Note: the PDK is modified. The flow below ran on IHP SG13G2 with a modified .lib file, in which the cells' delays, pin capacitances and power were randomly rescaled. The results are therefore not those of the original IHP SG13G2. The other PDK files (.lef, .gds, wire RC) are unchanged.

<file path="config.mk">
export PLATFORM = ihp-sg13g2
export DESIGN_NAME = seven_seg_scanner_flat
export DESIGN_NICKNAME = d
export VERILOG_FILES = /design/src/rtl/seven_seg_scanner_if.sv /design/src/rtl/seven_seg_scanner.sv /design/src/flat_wrapper.sv
export SDC_FILE = /design/constraint.sdc
export NUM_CORES = 1
export LEC_CHECK = 0
export BUFFER_PORTS_ARGS = -buffer_cell sg13g2_buf_2
export CAP_MARGIN = 15
export CORE_ASPECT_RATIO = 1.2
export CORE_MARGIN = 20
export CORE_UTILIZATION = 35
export CTS_CLUSTER_DIAMETER = 60
export DETAILED_ROUTE_END_ITERATION = 10
export LIB_FILES = /design/modified/sg13g2_stdcell_typ_1p20V_25C.lib
export SYNTH_ARGS = -nofsm -noshare
export SYNTH_HDL_FRONTEND = slang
export SYNTH_SLANG_ARGS = --single-unit
</file>
<file path="constraint.sdc">
create_clock -name clk -period 1.8 [get_ports clk]
set_input_delay 0 -clock clk [delete_from_list [all_inputs] [get_ports clk]]
set_output_delay 0 -clock clk [all_outputs]
set_load 0.03 [all_outputs]
</file>
<file path="src/rtl/seven_seg_scanner_if.sv">
// Display-side bundle for seven_seg_scanner: BCD time digits in, multiplexed segment/anode pins out.
// The slave modport is the scanner; the master modport is whoever supplies digits and watches the pins.
interface seven_seg_scanner_if;
  logic [3:0] sec_ones;
  logic [3:0] sec_tens;
  logic [3:0] min_ones;
  logic [3:0] min_tens;
  logic [3:0] hour_ones;
  logic [3:0] hour_tens;
  logic [6:0] seg;
  logic       dp;
  logic [5:0] an;

  modport master (
    output sec_ones, sec_tens, min_ones, min_tens, hour_ones, hour_tens,
    input  seg, dp, an
  );

  modport slave (
    input  sec_ones, sec_tens, min_ones, min_tens, hour_ones, hour_tens,
    output seg, dp, an
  );
endinterface

</file>
<file path="src/rtl/seven_seg_scanner.sv">
// Six-digit time-multiplexed 7-segment driver with per-frame digit snapshot, anti-ghost blanking,
// leading-zero blanking, blinking colon points and a dash for non-BCD digits.
module seven_seg_scanner #(
  parameter int SCAN_DIV   = 50000,
  parameter int GHOST_CYC  = 4,
  parameter bit ACTIVE_LOW = 1'b1,
  parameter bit BLANK_LZ   = 1'b1
) (
  input  logic clk,
  input  logic reset,
  seven_seg_scanner_if.slave disp
);
  localparam int CNT_W = (SCAN_DIV > 1) ? $clog2(SCAN_DIV) : 1;
  localparam logic [CNT_W-1:0] CNT_LAST  = CNT_W'(SCAN_DIV - 1);
  localparam logic [CNT_W-1:0] CNT_GHOST = CNT_W'(GHOST_CYC);

  logic [CNT_W-1:0] cnt_reg, cnt_next;
  logic [2:0]       idx_reg, idx_next;
  logic             prime_reg;
  logic [3:0]       snap_reg [6];
  logic [3:0]       din [6];
  logic             slot_wrap, snap_load;

  logic [6:0] seg_reg, seg_next;
  logic       dp_reg, dp_next;
  logic [5:0] an_reg, an_next;
  logic [3:0] cur_digit;
  logic [6:0] seg_raw;
  logic       dp_raw;
  logic [5:0] an_raw;

  assign din[0] = disp.sec_ones;
  assign din[1] = disp.sec_tens;
  assign din[2] = disp.min_ones;
  assign din[3] = disp.min_tens;
  assign din[4] = disp.hour_ones;
  assign din[5] = disp.hour_tens;

  function automatic logic [6:0] decode(input logic [3:0] d);
    case (d)
      4'd0:    decode = 7'h3F;
      4'd1:    decode = 7'h06;
      4'd2:    decode = 7'h5B;
      4'd3:    decode = 7'h4F;
      4'd4:    decode = 7'h66;
      4'd5:    decode = 7'h6D;
      4'd6:    decode = 7'h7D;
      4'd7:    decode = 7'h07;
      4'd8:    decode = 7'h7F;
      4'd9:    decode = 7'h6F;
      default: decode = 7'h40;
    endcase
  endfunction

  always_comb begin
    slot_wrap = (cnt_reg == CNT_LAST);
    cnt_next  = cnt_reg + CNT_W'(1);
    idx_next  = idx_reg;
    if (slot_wrap) begin
      cnt_next = '0;
      idx_next = (idx_reg == 3'd5) ? 3'd0 : idx_reg + 3'd1;
    end
    // Snapshot only at frame boundaries so a digit rollover never tears across slots.
    snap_load = prime_reg | (slot_wrap & (idx_reg == 3'd5));
  end

  always_comb begin
    cur_digit = snap_reg[idx_reg];
    seg_raw   = decode(cur_digit);
    if (BLANK_LZ && (idx_reg == 3'd5) && (snap_reg[5] == 4'd0))
      seg_raw = 7'h00;
    dp_raw = ((idx_reg == 3'd2) || (idx_reg == 3'd4)) && !snap_reg[0][0];
    an_raw = (cnt_reg < CNT_GHOST) ? 6'h00 : (6'h01 << idx_reg);
    seg_next = seg_raw ^ {7{ACTIVE_LOW}};
    dp_next  = dp_raw ^ ACTIVE_LOW;
    an_next  = an_raw ^ {6{ACTIVE_LOW}};
  end

  always_ff @(posedge clk) begin
    if (reset) begin
      cnt_reg   <= '0;
      idx_reg   <= 3'd0;
      prime_reg <= 1'b1;
      seg_reg   <= {7{ACTIVE_LOW}};
      dp_reg    <= ACTIVE_LOW;
      an_reg    <= {6{ACTIVE_LOW}};
    end else begin
      cnt_reg   <= cnt_next;
      idx_reg   <= idx_next;
      prime_reg <= 1'b0;
      seg_reg   <= seg_next;
      dp_reg    <= dp_next;
      an_reg    <= an_next;
    end
  end

  genvar gi;
  generate
    for (gi = 0; gi < 6; gi++) begin : g_snap
      always_ff @(posedge clk) begin
        if (reset)
          snap_reg[gi] <= 4'd0;
        else if (snap_load)
          snap_reg[gi] <= din[gi];
      end
    end
  endgenerate

  assign disp.seg = seg_reg;
  assign disp.dp  = dp_reg;
  assign disp.an  = an_reg;
endmodule

</file>
<file path="src/flat_wrapper.sv">
// flat-port wrapper written by rule: the top's interface ports become plain ports
module seven_seg_scanner_flat 
#(
  parameter int SCAN_DIV   = 50000,
  parameter int GHOST_CYC  = 4,
  parameter bit ACTIVE_LOW = 1'b1,
  parameter bit BLANK_LZ   = 1'b1
)
  (clk, reset, disp_sec_ones, disp_sec_tens, disp_min_ones, disp_min_tens, disp_hour_ones, disp_hour_tens, disp_seg, disp_dp, disp_an);
  seven_seg_scanner_if disp_i ();
  input  logic clk;
  input  logic reset;
  input wire logic [$bits(disp_i.sec_ones)-1:0] disp_sec_ones;
  input wire logic [$bits(disp_i.sec_tens)-1:0] disp_sec_tens;
  input wire logic [$bits(disp_i.min_ones)-1:0] disp_min_ones;
  input wire logic [$bits(disp_i.min_tens)-1:0] disp_min_tens;
  input wire logic [$bits(disp_i.hour_ones)-1:0] disp_hour_ones;
  input wire logic [$bits(disp_i.hour_tens)-1:0] disp_hour_tens;
  output wire logic [$bits(disp_i.seg)-1:0] disp_seg;
  output wire logic [$bits(disp_i.dp)-1:0] disp_dp;
  output wire logic [$bits(disp_i.an)-1:0] disp_an;
  assign disp_i.sec_ones = disp_sec_ones;
  assign disp_i.sec_tens = disp_sec_tens;
  assign disp_i.min_ones = disp_min_ones;
  assign disp_i.min_tens = disp_min_tens;
  assign disp_i.hour_ones = disp_hour_ones;
  assign disp_i.hour_tens = disp_hour_tens;
  assign disp_seg = disp_i.seg;
  assign disp_dp = disp_i.dp;
  assign disp_an = disp_i.an;
  seven_seg_scanner #(.SCAN_DIV(SCAN_DIV), .GHOST_CYC(GHOST_CYC), .ACTIVE_LOW(ACTIVE_LOW), .BLANK_LZ(BLANK_LZ)) u_core (.clk(clk), .reset(reset), .disp(disp_i));
endmodule
</file>
<file path="ihp-sg13g2_excerpts/config.mk">
# From ihp-sg13g2/config.mk (excerpt)
# A value set with ?= is a default, which the design's own settings replace.
export DONT_USE_CELLS += \
sg13g2_lgcp_1 \
sg13g2_sighold \
sg13g2_slgcp_1 \
sg13g2_dfrbp_2
export IO_PLACER_V ?= Metal2
export IO_PLACER_H ?= Metal3
export MIN_ROUTING_LAYER    ?= Metal2
export MAX_ROUTING_LAYER    ?= Metal5
</file>
<file path="ihp-sg13g2_excerpts/tech.lef">
# From ihp-sg13g2/lef/sg13g2_tech.lef (excerpt)
LAYER Metal2
  TYPE ROUTING ;
  DIRECTION VERTICAL ;
  PITCH 0.48 ;
  WIDTH 0.20 ;
END Metal2
LAYER Metal3
  TYPE ROUTING ;
  DIRECTION HORIZONTAL ;
  PITCH 0.42 ;
  WIDTH 0.20 ;
END Metal3
LAYER Metal4
  TYPE ROUTING ;
  DIRECTION VERTICAL ;
  PITCH 0.48 ;
  WIDTH 0.20 ;
END Metal4
LAYER Metal5
  TYPE ROUTING ;
  DIRECTION HORIZONTAL ;
  PITCH 0.42 ;
  WIDTH 0.20 ;
END Metal5
# From ihp-sg13g2/lef/sg13g2_stdcell.lef (excerpt)
SITE CoreSite
  CLASS CORE ;
  SIZE 0.48 BY 3.78 ;
END CoreSite
</file>
<file path="ihp-sg13g2_excerpts/setRC.tcl">
# From ihp-sg13g2/setRC.tcl (excerpt)
# kohm/um and pF/um, for estimates until the routed wires are extracted.
set_layer_rc -layer Metal2 -resistance 2.53519E-03 -capacitance 1.69121E-04
set_layer_rc -layer Metal3 -resistance 1.54329E-03 -capacitance 1.82832E-04
set_layer_rc -layer Metal4 -resistance 6.31424E-04 -capacitance 1.66454E-04
set_layer_rc -layer Metal5 -resistance 6.84051E-04 -capacitance 8.57431E-05
set_wire_rc -signal -resistance 2.07259E-03 -capacitance 1.73072E-04
set_wire_rc -clock -resistance 2.48603E-03 -capacitance 1.44812E-04
</file>
<file path="ihp-sg13g2_excerpts/modified/cells.lib">
/* modified .lib (not the original values) */
/* An excerpt, not the whole library; the values are the modified ones that the flow read. It holds,
   for a selection of cell families, the type with the most total area after synthesis of the first
   run. It also covers part of the worst setup path after layout of the first run. Delay tables are
   given for some arcs of that path, cut to the rows and columns near its slews and loads. Where
   several tables fit an arc's edges, the slowest sets its delay; tables that set no delay on this
   path are left out. The other tables are samples, cut to their first index points. Other cells,
   attributes and tables are omitted. */
/* /design/modified/sg13g2_stdcell_typ_1p20V_25C.lib (modified) */
library (sg13g2_stdcell_typ_1p20V_25C) {
  delay_model : table_lookup;
  capacitive_load_unit (1,pf);
  leakage_power_unit : "1pW";
  time_unit : "1ns";
  voltage_unit : "1V";
  nom_voltage : 1.2;
  power_lut_template (POWER_7x7ds1) {
    variable_1 : input_transition_time;
    variable_2 : total_output_net_capacitance;
  }
  lu_table_template (TIMING_DELAY_7x7ds1) {
    variable_1 : input_net_transition;
    variable_2 : total_output_net_capacitance;
  }
  power_lut_template (passive_POWER_7x1ds1) {
    variable_1 : input_transition_time;
  }
  cell (sg13g2_a21o_2) {
    area : 14.5152;
    pin (X) {
      direction : "output";
      function : "((A1*A2)+B1)";
      max_capacitance : 0.6;
      timing () {
        related_pin : "A1";
        timing_sense : positive_unate;
        timing_type : combinational;
        when : "!B1";
        cell_rise (TIMING_DELAY_7x7ds1) {
          index_1 ("0.0186, 0.0966");
          index_2 ("0.0468, 0.078");
          values ( \
            "0.168654, 0.214132", \
            "0.208028, 0.253456" \
          );
        }
      }
    }
    pin (A1) {
      direction : "input";
      capacitance : 0.00284076;
    }
    pin (A2) {
      direction : "input";
      capacitance : 0.00283453;
    }
    pin (B1) {
      direction : "input";
      capacitance : 0.00269356;
    }
  }
  cell (sg13g2_a21oi_1) {
    area : 9.072;
    cell_leakage_power : 183.163;
    pin (Y) {
      direction : "output";
      function : "!((A1*A2)+B1)";
      max_capacitance : 0.3;
      internal_power () {
        related_pin : "B1";
        rise_power (POWER_7x7ds1) {
          index_1 ("0.0186, 0.0966");
          index_2 ("0.001, 0.0234, 0.039");
          values ( \
            "0.0019843, 0.00238021, 0.00234369", \
            "0.00193171, 0.00216001, 0.00220251" \
          );
        }
      }
    }
    pin (A1) {
      direction : "input";
      capacitance : 0.00295364;
    }
    pin (A2) {
      direction : "input";
      capacitance : 0.0029885;
    }
    pin (B1) {
      direction : "input";
      capacitance : 0.00282072;
    }
  }
  cell (sg13g2_and2_1) {
    area : 9.072;
    cell_leakage_power : 138.986;
    pin (X) {
      direction : "output";
      function : "(A*B)";
      max_capacitance : 0.3;
    }
    pin (A) {
      direction : "input";
      capacitance : 0.00223745;
    }
    pin (B) {
      direction : "input";
      capacitance : 0.00223179;
    }
  }
  cell (sg13g2_and4_1) {
    area : 14.5152;
    pin (X) {
      direction : "output";
      function : "(A*B*C*D)";
      max_capacitance : 0.3;
      timing () {
        related_pin : "B";
        timing_sense : positive_unate;
        timing_type : combinational;
        cell_rise (TIMING_DELAY_7x7ds1) {
          index_1 ("0.0966, 0.174, 0.3294");
          index_2 ("0.001, 0.0234, 0.039");
          values ( \
            "0.193167, 0.29587, 0.351759", \
            "0.222089, 0.32659, 0.382706", \
            "0.267017, 0.375148, 0.431696" \
          );
        }
      }
    }
    pin (A) {
      direction : "input";
      capacitance : 0.0020854;
    }
    pin (B) {
      direction : "input";
      capacitance : 0.0021963;
    }
    pin (C) {
      direction : "input";
      capacitance : 0.00219225;
    }
    pin (D) {
      direction : "input";
      capacitance : 0.00219925;
    }
  }
  cell (sg13g2_buf_1) {
    area : 7.2576;
    cell_leakage_power : 163.269;
    pin (X) {
      direction : "output";
      function : "A";
      max_capacitance : 0.3;
      timing () {
        related_pin : "A";
        timing_sense : positive_unate;
        timing_type : combinational;
        cell_rise (TIMING_DELAY_7x7ds1) {
          index_1 ("0.0966, 0.174, 0.3294");
          index_2 ("0.001, 0.0234");
          values ( \
            "0.0854635, 0.153705", \
            "0.106902, 0.175902", \
            "0.136895, 0.208785" \
          );
        }
      }
    }
    pin (A) {
      direction : "input";
      capacitance : 0.00217285;
    }
  }
  cell (sg13g2_dfrbpq_1) {
    area : 48.9888;
    cell_leakage_power : 842.351;
    pin (Q) {
      direction : "output";
      function : "IQ";
      max_capacitance : 0.3;
      timing () {
        related_pin : "CLK";
        timing_sense : non_unate;
        timing_type : rising_edge;
        cell_fall (TIMING_DELAY_7x7ds1) {
          index_1 ("0.0186, 0.0966, 0.174");
          index_2 ("0.001, 0.0234");
          values ( \
            "0.192856, 0.261398", \
            "0.239868, 0.308566", \
            "0.271471, 0.340134" \
          );
        }
      }
    }
    pin (CLK) {
      direction : "input";
      capacitance : 0.00243732;
      internal_power () {
        rise_power (passive_POWER_7x1ds1) {
          index_1 ("0.0186, 0.0966, 0.174");
          values ( \
            "0.0110468, 0.0106605, 0.0106869" \
          );
        }
      }
    }
    pin (D) {
      direction : "input";
      capacitance : 0.00124927;
    }
    pin (RESET_B) {
      direction : "input";
      capacitance : 0.00447626;
    }
    ff (IQ,IQN) {
      clear : "RESET_B'";
      clocked_on : "CLK";
      next_state : "D";
    }
  }
  cell (sg13g2_inv_1) {
    area : 5.4432;
    cell_leakage_power : 68.0435;
    pin (Y) {
      direction : "output";
      function : "!(A)";
      max_capacitance : 0.3;
      timing () {
        related_pin : "A";
        timing_sense : negative_unate;
        timing_type : combinational;
        cell_rise (TIMING_DELAY_7x7ds1) {
          index_1 ("0.0186, 0.0966, 0.174");
          index_2 ("0.001, 0.0234");
          values ( \
            "0.0335205, 0.138382", \
            "0.0649284, 0.207628", \
            "0.0806187, 0.262479" \
          );
        }
      }
    }
    pin (A) {
      direction : "input";
      capacitance : 0.00272408;
    }
  }
  cell (sg13g2_mux2_1) {
    area : 18.144;
    cell_leakage_power : 305.46;
    pin (X) {
      direction : "output";
      function : "(!S*A0)+(S*A1)";
      max_capacitance : 0.3;
      timing () {
        related_pin : "A0";
        timing_sense : positive_unate;
        timing_type : combinational;
        cell_rise (TIMING_DELAY_7x7ds1) {
          index_1 ("0.0186, 0.0966, 0.174");
          index_2 ("0.001, 0.0234, 0.039");
          values ( \
            "0.0769849, 0.1458, 0.189055", \
            "0.111591, 0.18073, 0.22408", \
            "0.13514, 0.20515, 0.248638" \
          );
        }
      }
    }
    pin (A0) {
      direction : "input";
      capacitance : 0.0035313;
    }
    pin (A1) {
      direction : "input";
      capacitance : 0.00366345;
    }
    pin (S) {
      direction : "input";
      capacitance : 0.00641389;
    }
  }
  cell (sg13g2_nand2_1) {
    area : 7.2576;
    cell_leakage_power : 101.557;
    pin (Y) {
      direction : "output";
      function : "!(A*B)";
      max_capacitance : 0.3;
      timing () {
        related_pin : "B";
        timing_sense : negative_unate;
        timing_type : combinational;
        cell_fall (TIMING_DELAY_7x7ds1) {
          index_1 ("0.0186, 0.0966");
          index_2 ("0.001, 0.0234");
          values ( \
            "0.0413719, 0.151247", \
            "0.0704394, 0.194771" \
          );
        }
      }
      internal_power () {
        related_pin : "B";
        rise_power (POWER_7x7ds1) {
          index_1 ("0.0186, 0.0966, 0.174");
          index_2 ("0.001, 0.0234, 0.039");
          values ( \
            "0.0015537, 0.00167122, 0.00165156", \
            "0.00143219, 0.00156279, 0.00156693", \
            "0.00152486, 0.00151367, 0.00154323" \
          );
        }
      }
    }
    pin (A) {
      direction : "input";
      capacitance : 0.00334768;
    }
    pin (B) {
      direction : "input";
      capacitance : 0.00345462;
    }
  }
  cell (sg13g2_nor2_1) {
    area : 7.2576;
    cell_leakage_power : 131.019;
    pin (Y) {
      direction : "output";
      function : "!(A+B)";
      max_capacitance : 0.3;
    }
    pin (A) {
      direction : "input";
      capacitance : 0.0035576;
    }
    pin (B) {
      direction : "input";
      capacitance : 0.0034153;
    }
  }
  cell (sg13g2_nor4_2) {
    area : 21.7728;
    pin (Y) {
      direction : "output";
      function : "!(A+B+C+D)";
      max_capacitance : 0.6;
      timing () {
        related_pin : "B";
        timing_sense : negative_unate;
        timing_type : combinational;
        cell_rise (TIMING_DELAY_7x7ds1) {
          index_1 ("0.0186, 0.0966");
          index_2 ("0.001, 0.0468");
          values ( \
            "0.156411, 0.560377", \
            "0.193705, 0.599625" \
          );
        }
      }
    }
    pin (A) {
      direction : "input";
      capacitance : 0.00673789;
    }
    pin (B) {
      direction : "input";
      capacitance : 0.00668908;
    }
    pin (C) {
      direction : "input";
      capacitance : 0.00663631;
    }
    pin (D) {
      direction : "input";
      capacitance : 0.00647474;
    }
  }
  cell (sg13g2_o21ai_1) {
    area : 9.072;
    cell_leakage_power : 181.095;
    pin (Y) {
      direction : "output";
      function : "!((A1+A2)*B1)";
      max_capacitance : 0.3;
      timing () {
        related_pin : "A1";
        timing_sense : negative_unate;
        timing_type : combinational;
        cell_rise (TIMING_DELAY_7x7ds1) {
          index_1 ("0.0186, 0.0966");
          index_2 ("0.001, 0.0234, 0.039");
          values ( \
            "0.0862255, 0.288479, 0.426969", \
            "0.122999, 0.330281, 0.469137" \
          );
        }
      }
    }
    pin (A1) {
      direction : "input";
      capacitance : 0.00323669;
    }
    pin (A2) {
      direction : "input";
      capacitance : 0.00320698;
    }
    pin (B1) {
      direction : "input";
      capacitance : 0.00308124;
    }
  }
  cell (sg13g2_or2_1) {
    area : 9.072;
    cell_leakage_power : 106.852;
    pin (X) {
      direction : "output";
      function : "(A+B)";
      max_capacitance : 0.3;
    }
    pin (A) {
      direction : "input";
      capacitance : 0.00244406;
    }
    pin (B) {
      direction : "input";
      capacitance : 0.00227415;
    }
  }
  cell (sg13g2_or4_1) {
    area : 14.5152;
    pin (X) {
      direction : "output";
      function : "(A+B+C+D)";
      max_capacitance : 0.3;
      timing () {
        related_pin : "A";
        timing_sense : positive_unate;
        timing_type : combinational;
        cell_fall (TIMING_DELAY_7x7ds1) {
          index_1 ("0.0186, 0.0966");
          index_2 ("0.001, 0.0234");
          values ( \
            "0.201231, 0.295155", \
            "0.229511, 0.323412" \
          );
        }
      }
    }
    pin (A) {
      direction : "input";
      capacitance : 0.00256197;
    }
    pin (B) {
      direction : "input";
      capacitance : 0.00247218;
    }
    pin (C) {
      direction : "input";
      capacitance : 0.00243975;
    }
    pin (D) {
      direction : "input";
      capacitance : 0.00235847;
    }
  }
  cell (sg13g2_tiehi) {
    area : 7.2576;
    cell_leakage_power : 64.4534;
    pin (L_HI) {
      direction : "output";
      function : "1";
    }
  }
  cell (sg13g2_xor2_1) {
    area : 14.5152;
    cell_leakage_power : 206.995;
    pin (X) {
      direction : "output";
      function : "(A^B)";
      max_capacitance : 0.3;
      timing () {
        related_pin : "A";
        timing_sense : non_unate;
        timing_type : combinational;
        cell_rise (TIMING_DELAY_7x7ds1) {
          index_1 ("0.0186, 0.0966");
          index_2 ("0.001, 0.0234");
          values ( \
            "0.0804549, 0.261214", \
            "0.119655, 0.306561" \
          );
        }
      }
    }
    pin (A) {
      direction : "input";
      capacitance : 0.00494093;
    }
    pin (B) {
      direction : "input";
      capacitance : 0.00441662;
    }
  }
}
</file>
The following results are with the modified .lib, not the original.
Yosys cells after proc, flatten, opt, wreduce, memory -nomap -nowiden
Memory sizes are Yosys's and may differ from the RTL's. A register that Yosys moved wholly into a read port is not among the register bits.
Cells that the tools add are included.

storage, ports and cells
  register bits = 34
  memory bits (writable) = 24
  ROM bits = 112
  input bits = 26
  output and inout port bits = 14
  word-level logic and storage cells = 49
  memories kept = 2

operators by class
  add/subtract/negate cells = 2
  $lt $le $gt $ge = 1
  equal/unequal tests = 4
  shifts and indexed selects = 1
  multiplexer cells = 16
  bitwise gates (word level) = 11
  reductions and logical operators = 6

memories
  name              depth  width  read ports  clocked after memory_dff  wr ports  line                     text
  (name not given)  16     7      1           0                         0         seven_seg_scanner.sv:40  case (d)
  u_core.snap_reg   6      4      3           1                         6         seven_seg_scanner.sv:20  logic [3:0] snap_reg [6];

operators with widths
  kind                   number
  $mux 4                 6
  $add 16x1->16 const B  1
  $eq 16x16->1 const B   1
  $lt 16x3->1 const B    1
  $mux 3                 3
  $mux 7                 1
  $not 7->7              1
  $or 1x1->1             7
  $eq 3x3->1 const B     2
  $mux 6                 1
  $not 6->6              1
  $shl 1x3->6 const A    1
  $mux 1                 5
  $logic_not 4->1        1
  $add 3x1->3 const B    1
  $eq 3x2->1 const B     1
  $logic_and 1x1->1      2
  $reduce_or 2->1        1
  $and 1x1->1            1
  $logic_not 1->1        1
  $logic_or 1x1->1       1
  $not 1->1              1

Longest topological paths before layout
Gate-level depths: netlist of the first run.

  depth after elaboration = 7
  mapped depth = 9
  mapped depth without buffers = 6

Worst setup path after synthesis of the first run
OpenSTA, ideal clock, no wires.

  kind = flip-flop to flip-flop
  start point = register u_core.cnt_reg[2]
  end point = register u_core.cnt_reg[15]
  library setup time = 0.160 ns
  arrival = 1.471 ns
  slack = 0.169 ns
  stages on the path, launching flop included = 8
  clock period less this slack = 1.631 ns
  cell sequence = dfrbpq_1 -> and4_2 -> and4_2 -> and4_1 -> buf_2 -> nand4_1 -> xor2_1 -> nor2_2

on the way
  cells in the longest elaborated chain, start to end = 2
  elaborated cells on any way between the ends = 3

RTL lines
  element                                                                line                     text
  from (decl)                                                            seven_seg_scanner.sv:17  logic [CNT_W-1:0] cnt_reg, cnt_next;
  from (signal assigned)                                                 seven_seg_scanner.sv:88  cnt_reg <= cnt_next;
  parallel branches: the longest is 2 deep, another holds $add 16x1->16  --

Parallel ways; which one is timed is not known.
A chain may end at the register's enable or synchronous reset.

Cells and area after synthesis of the first run, for the excerpt's cell types
cells by type
  cell type                      number  area of all instances (um^2)
  dfrbpq_1                       61      2988.3
  nand2_1                        67      486.3
  a21oi_1                        33      299.4
  mux2_1                         11      199.6
  nor2_1                         21      152.4
  xor2_1                         10      145.2
  buf_1                          10      72.6
  o21ai_1                        8       72.6
  and2_1                         6       54.4
  and4_1                         3       43.5
  nor4_2                         1       21.8
  or2_1                          2       18.1
  inv_1                          3       16.3
  or4_1                          1       14.5
  tiehi                          1       7.3
  types not in the excerpt (17)  57      625.9
  total                          295     5218.1

Cell delays on the worst setup path of the routed design of the first run
Extracted parasitics: loads include the wires, and delays are computed at the effective capacitance, not at the whole load.

launch
  kind = flip-flop to flip-flop
  clock arrival at the launching flip-flop = 0.3338 ns

arcs
  cell type  pins      edges         wire delay to the input (ns)  input transition (ns)  load (pF)  cell delay (ns)
  dfrbpq_1   CLK -> Q  rise -> fall  0.0000                        0.0327                 0.0138     0.2404
  or4_1      A -> X    fall -> fall  0.0001                        0.0630                 0.0098     0.2540
  nor4_2     B -> Y    fall -> rise  0.0001                        0.0669                 0.0064     0.2275
  and4_1     B -> X    rise -> rise  0.0000                        0.1786                 0.0110     0.2701
  a21o_2     A1 -> X   rise -> rise  0.0001                        0.0853                 0.0508     0.2078
  buf_1      A -> X    rise -> rise  0.0005                        0.1173                 0.0177     0.1421
  nand2_1    B -> Y    rise -> fall  0.0002                        0.0834                 0.0034     0.0788
  a21oi_1    A2 -> Y   fall -> rise  0.0000                        0.0449                 0.0057     0.0950

at the end point
  arrival = 1.8507 ns
  data required time = 1.9644 ns
  slack = 0.1137 ns

The following results are with the modified .lib, not the original.
==> results of run 1 <==
==> power breakdown <==
part	switching [mW]	total, mW	internal (mW)
clock network	0.353	0.822	0.469
logic	0.0996	0.169	0.0688
registers	0.0163	1.87	1.86
==> cells in the mapped netlist <==
master    count  share of area, %
buf_1        10               1.4
nand3b_1      2              0.49
nor4_1        2              0.42
nand2b_1      3              0.52
mux2_1       11               3.8
nand4_1       1              0.21
nor2b_1       7               1.2
nor2_1       21               2.9
a221oi_1      1              0.28
or4_1         1              0.28
nand2_1      67               9.3
nor4_2        1              0.42
tiehi         1              0.14
a22oi_1       3              0.62
buf_4         2              0.56
and3_1        1              0.24
or2_1         2              0.35
inv_1         3              0.31
nand3_1      10               1.7
a21oi_1      33               5.7
buf_2         7               1.2
o21ai_1       8               1.4
dfrbpq_1     61                57
nor2_2        1              0.21
and2_1        6               1.0
xnor2_1       6               1.7
nor3_1        3              0.52
or3_1         1              0.24
xor2_1       10               2.8
and4_2        2              0.63
a21o_1        5               1.2
and4_1        3              0.83
==> worst max-delay path by stage <==
stage	endpoint	cells past startpoint	from	slack (ns)
2_1_floorplan	u_core.cnt_reg[15]	7	u_core.cnt_reg[2]	0.17
3_3_place_gp	u_core.cnt_reg[15]	6	u_core.cnt_reg[2]	0.08
3_5_place_dp	u_core.cnt_reg[12]	7	u_core.cnt_reg[2]	0.06
4_1_cts	u_core.snap_reg[0][1]	7	u_core.cnt_reg[10]	0.04
5_1_grt	u_core.snap_reg[1][2]	7	u_core.cnt_reg[10]	-0.006
6_report	u_core.snap_reg[5][1]	7	u_core.cnt_reg[10]	0.11
==> stage by stage <==
step	util [%]	TNS (ns)	power, mW	cell area [µm²]	worst slack (ns)
floorplan	-	0	1.982	5654	0.1692
global placement	42.46	0	2.029	6051	0.08311
detailed placement	42.46	0	2.033	6051	0.06400
CTS	48.27	0	2.892	6878	0.04235
global route	48.89	-0.007703	2.971	6967	-0.005720
finish	48.89	0	2.866	6967	0.1137
==> cell families (layout without fill, tap and decap cells) <==
logic type,Yosys count,count (layout),share of synthesized area [%]
xor+xnor,16,16,4.451
mux,11,11,3.825
buf+inv,22,119,3.477
other cells,1,61,0.1391
flops,61,61,57.27
compound gates,50,50,9.247
simple gates,134,134,21.59
==> critical path, delay by kind of cell (launching register included) <==
kind	cells	cell delay, ns
AOI/OAI and AO/OA	2	0.31
DFF	1	0.24
buffers and inverters	1	0.14
and+or+nand+nor	4	0.83
==> cell type report <==
class / instances / area, µm²
Fill cell: 841 / 7283
Tie cell: 61 / 442.7
Clock buffer: 20 / 419.1
Inverter: 3 / 16.33
Timing Repair Buffer: 96 / 1045
Sequential cell: 61 / 2992
Multi-Input combinational cell: 211 / 2052
==> what timing repair did <==
action | 4_1_cts | 5_1_grt
setup buffers | 0 | 9
endpoints found under the hold margin | 29 | 0
gates resized for setup | 0 | 6
setup endpoints to repair | 0 | 32
hold buffers | 25 | 0
==> per-layer routing <==
| layer | global-route usage [%] | up-vias | wire, µm |
|---|---|---|---|
| Metal3 | 7.422 | 14 | 3752 |
| Metal1 | - | 1286 | - |
| Metal2 | 12.15 | 1018 | 4912 |
| Metal4 | 0 | 0 | 91 |
| Metal5 | 0 | - | 0 |
==> out/results.ini, run 1 <==
[cts]
numCtsBuffers = 17
cts-htree-levels = 4
clockBufferDepth = 2
cts.clk_slew.worst_paths_ns = 0.03
cts.sinks = 61
cts_root_buf = buf_4
clk_latency_ns = 0.34
cts_tree = done

[placed_design]
dp_hpwl_um = 6444
gp_congestion = 0.4980
dp_cells = 398
portBuffers = 39

[cells_and_area]
largest_register_ffs = 24
area_delta_synth_final_pct = 33.52
fin_cells = 452
final_cell_mix = nand2_1 (66), tiehi (61), dfrbpq_1 (59), buf_2 (45), a21oi_1 (32)
mostFrequentLayoutCell = nand2_1
drive_above_1_share_pct = 16.81
antenna_cells = 0
nets = 477

[worst_hold_path]
holdCritStartpoint = disp_sec_tens[3]
hold_path_class = in -> reg
min_to = u_core.snap_reg[1][3]
whs_path_depth = 4

[worst_setup_path]
setup.worst_path.start_class = flip-flop
r2r_start = u_core.cnt_reg[10]
path_max_fanout = 7
critPathRequiredTime_ns = 1.96
rrSetupSlack_ns = 0.11
slowest_stage = and4_1
arrival_ns = 1.85
reg2regPathDepth = 7
cp-end-kind = flip-flop
critical_path_class = reg -> reg
worstPathCellList = or4_1 > nor4_2 > and4_1 > a21o_2 > buf_1 > nand2_1 > a21oi_1
cpPeakStageDelay_ns = 0.27
r2r_end = u_core.snap_reg[5][1]

[floorplan]
die_y_um = 173.8
dieWidth_um = 151.5
rows = 34
core_area_um2 = 14250
num_io_pins = 40
die_area_um2 = 26320
start_util_pct = 36.62
taps = 0

[sta]
drv_fanout = 1
fmax_ghz = 0.5930
timing.final.crit_share_pct = 93.68
maxSlewViolCount = 0
setup-violations-final = 0
worst_hold_slack_ns = 0.2441
final.min_clock_period_ns = 1.686
hold_viol_final = 0
rsz0062_at_grt = true
finClkSkew_ns = 0.004239
max-slew-margin-rel_pct = 84.79
worst_pin_slew_ns = 0.3813

[detailed_routing]
first_pass_iters = 4
ant_nets = 0
drt-vias-per-instance = 5.128
vias = 2318
drt_iter0_drc = 84
drc_errors = 0
wirelength_um = 8756
wl_per_cell_um = 19.37

[pwr]
cellPowerDensity_nw_per_um2 = 411.3
power.leakage_nw = 581.4
ir_drop_mv = 4.501

[global_route]
gr-total-overflow = 0
grt_pass1_vias = 2432
grtUsageTotal_pct = 4.749
grt_pass1_wl_um = 14100
grt_max_degree = 17
antenna_found_initial = 0

[synth]
syn_inst = 295
yosysWarningCount = 3
netlist_area_um2 = 5218
synth-seq-cells = 61
syn_area_per_cell_um2 = 17.69
ys_seq_area_share_pct = 57.27
ys_types = 32

[status]
status = finished, violations left
failed_checks = fanout limit

[run]
maxCapViolations = 0

(Power assumes the default switching activity.)
==> run 2: changes to the inputs <==
--- a/config.mk
+++ b/config.mk
@@ -7,12 +7,15 @@
 export LEC_CHECK = 0
 export BUFFER_PORTS_ARGS = -buffer_cell sg13g2_buf_2
 export CAP_MARGIN = 15
+export CELL_PAD_IN_SITES_DETAIL_PLACEMENT = 1
+export CELL_PAD_IN_SITES_GLOBAL_PLACEMENT = 1
 export CORE_ASPECT_RATIO = 1.2
 export CORE_MARGIN = 20
 export CORE_UTILIZATION = 35
 export CTS_CLUSTER_DIAMETER = 60
 export DETAILED_ROUTE_END_ITERATION = 10
 export LIB_FILES = /design/modified/sg13g2_stdcell_typ_1p20V_25C.lib
+export PLACE_DENSITY_LB_ADDON = 0.1
 export SYNTH_ARGS = -nofsm -noshare
 export SYNTH_HDL_FRONTEND = slang
 export SYNTH_SLANG_ARGS = --single-unit
The following results are with the modified .lib, not the original.
==> out/results.ini, run 2 (synthesis results as in run 1) <==
[status]
status = finished, violations left
failed_checks = hold timing, fanout limit

[detailed_routing]
wl_metal3_um = 3887  ; +3.6%
drt_iter0_drc = 40  ; -52%
wl_per_cell_um = 21.25  ; +9.7%
drt-vias-per-instance = 4.976  ; -3.0%
vias = 2244  ; -3.2%
wl_metal2_um = 5615  ; +14%
metal4_length_um = 80  ; -12%
wirelength_um = 9583  ; +9.4%
first_pass_iters = 4  ; unchanged
ant_nets = 0  ; unchanged
drc_errors = 0  ; unchanged

[pwr]
power.leakage_nw = 542.0  ; -6.8%
power_mw = 2.873  ; +0.24%
cellPowerDensity_nw_per_um2 = 415.0  ; +0.90%
ir_drop_mv = 3.742  ; -17%

[worst_setup_path]
crit_family = simple AND/OR/NAND/NOR gates
r2r_end = u_core.cnt_reg[15]
arrival_ns = 1.87  ; +0.02 ns
crit_top_cell = and4_2
r2r_start = u_core.cnt_reg[3]
reg2regPathDepth = 6  ; -1
critPathBufInv = 0  ; -1
cp-end-kind = flip-flop
critical_path_class = reg -> reg
critPathRequiredTime_ns = 1.98  ; +0.02 ns
path_max_fanout = 5  ; -2
slowest_stage = and4_2
crit_start = u_core.cnt_reg[3]
setup.worst_path.start_class = flip-flop
critical_path_cell_count = 6  ; -1
cpPeakStageDelay_ns = 0.30  ; +0.03 ns
rrSetupSlack_ns = 0.11  ; about the same
worstPathCellList = and4_2 > and4_2 > and4_1 > nand4_1 > xor2_1 > nor2_2

[floorplan]
taps = 0  ; unchanged
rows = 34  ; unchanged
core_area_um2 = 14250  ; unchanged
start_util_pct = 36.62  ; unchanged
die_y_um = 173.8  ; unchanged
die_area_um2 = 26320  ; unchanged
num_io_pins = 40  ; unchanged
dieWidth_um = 151.5  ; unchanged

[global_route]
grt_util_metal4_pct = 0  ; unchanged
grt_max_degree = 17  ; unchanged
antenna_found_initial = 0  ; unchanged
use_metal2_pct = 14.19  ; +2.0 points
grt_pass1_vias = 2517  ; +3.5%
gr-total-overflow = 0  ; unchanged
grt_pass1_wl_um = 15620  ; +11%
busiest_layer = Metal2
grtUsageTotal_pct = 5.268  ; +0.52 points
metal3_usage_pct = 7.696  ; +0.27 points

[cells_and_area]
fillers = 971  ; +15%
antenna_cells = 0  ; unchanged
largest_register_ffs = 24  ; unchanged
area_delta_synth_final_pct = 32.65
mostFrequentLayoutCell = nand2_1
nets = 476  ; -0.21%
final_core_util_pct = 48.57  ; -0.32 points
drive_above_1_share_pct = 17.07  ; +0.26 points
fin_cells = 451  ; -0.22%
final_cell_mix = nand2_1 (66), tiehi (61), dfrbpq_1 (59), buf_2 (49), a21oi_1 (32)

[placed_design]
dp_hpwl_um = 7266  ; +13%
dp_cells = 404  ; +1.5%
portBuffers = 39  ; unchanged
gp_congestion = 0.4990  ; +0.20%

[sta]
rsz0062_at_grt = false
timing.final.crit_share_pct = 93.94  ; +0.26 points
setup-violations-final = 0  ; unchanged
finClkSkew_ns = 0.003076  ; -0.001163 ns
max-slew-margin-rel_pct = 83.39  ; -1.4 points
drv_fanout = 1  ; unchanged
worst_hold_slack_ns = -0.01543  ; -0.2596 ns
hold_viol_final = 1  ; +1
final.min_clock_period_ns = 1.691  ; +0.004604 ns
maxSlewViolCount = 0  ; unchanged
worst_pin_slew_ns = 0.4165  ; +0.03524 ns
fmax_ghz = 0.5914  ; -0.27%
final.setup.tns_ns = 0  ; unchanged

[worst_hold_path]
hold_path_class = in -> reg
whs_path_depth = 2  ; -2
holdCritStartpoint = reset
min_to = u_core.prime_reg

[cts]
cts_tree = done
cts.clk_slew.worst_paths_ns = 0.03  ; about the same
cts_root_buf = buf_4
cts-htree-levels = 4  ; unchanged
cts.sinks = 61  ; unchanged
numCtsBuffers = 17  ; unchanged
clockBufferDepth = 2  ; unchanged
clk_latency_ns = 0.34  ; about the same

[run]
maxCapViolations = 0  ; unchanged

## run 2: cell types whose count changed in the layout (fill, tap and decap cells not counted), sizes merged
cell         delta
dlygate4sd3     -1
## run 2: cell type report
cell class,instances,area (µm²),share of cell area [%]
flip-flops and latches,61,2992,43.22
clock buffers,20,419.1,6.055
multi-input cells,211,2054,29.67
repair buffers,95,997.9,14.42
inverters,3,16.33,0.2359
tie cells,61,442.7,6.396
## run 2: per-stage QoR
stage                     cell area, µm²  worst slack, ns  hold WS (ns)
final                               6922           0.1091      -0.01543
after detailed placement            6067          0.04778        0.2017
after global routing                6922         0.007502      0.006189
after floorplan                     5654           0.1692       0.04029
after global placement              6067          0.07713        0.1971
after CTS                           6878          0.02087      0.006632
## run 2: timing repair
item                                    in CTS  in global routing
gates resized for setup                      0                  9
setup buffers                                0                  3
hold endpoints to repair                    24                  0
endpoints found under the setup margin       0                 28
hold buffers                                24                  0
## run 2: power by group
part           total [mW]  internal (mW)  switching, mW
Sequential           1.88           1.86         0.0173
Clock               0.831          0.469          0.362
Combinational       0.166         0.0668         0.0990
Total                2.87           2.39          0.478
## run 2: worst reg2reg max path, stage delays in order (launching register included)
cell and delay, ns:
dfrbpq_1 0.27, and4_2 0.30, and4_2 0.28, and4_1 0.23, nand4_1 0.17, xor2_1 0.19
nor2_2 0.09
## run 2: worst max-delay path by stage
| stage | endpoint | slack (ns) |
|---|---|---|
| after floorplan | u_core.cnt_reg[15] | 0.17 |
| after global placement | u_core.cnt_reg[12] | 0.08 |
| after detailed placement | u_core.snap_reg[2][0] | 0.05 |
| after CTS | u_core.snap_reg[2][0] | 0.02 |
| after global routing | u_core.cnt_reg[14] | 0.008 |
| final | u_core.cnt_reg[15] | 0.11 |
## run 2: metal layers
| metal | part of all wire (%) | vias to the layer above |
|---|---|---|
| Metal5 | 0 | - |
| Metal1 | - | 1288 |
| Metal2 | 59 | 938 |
| Metal3 | 41 | 18 |
| Metal4 | 0.83 | 0 |
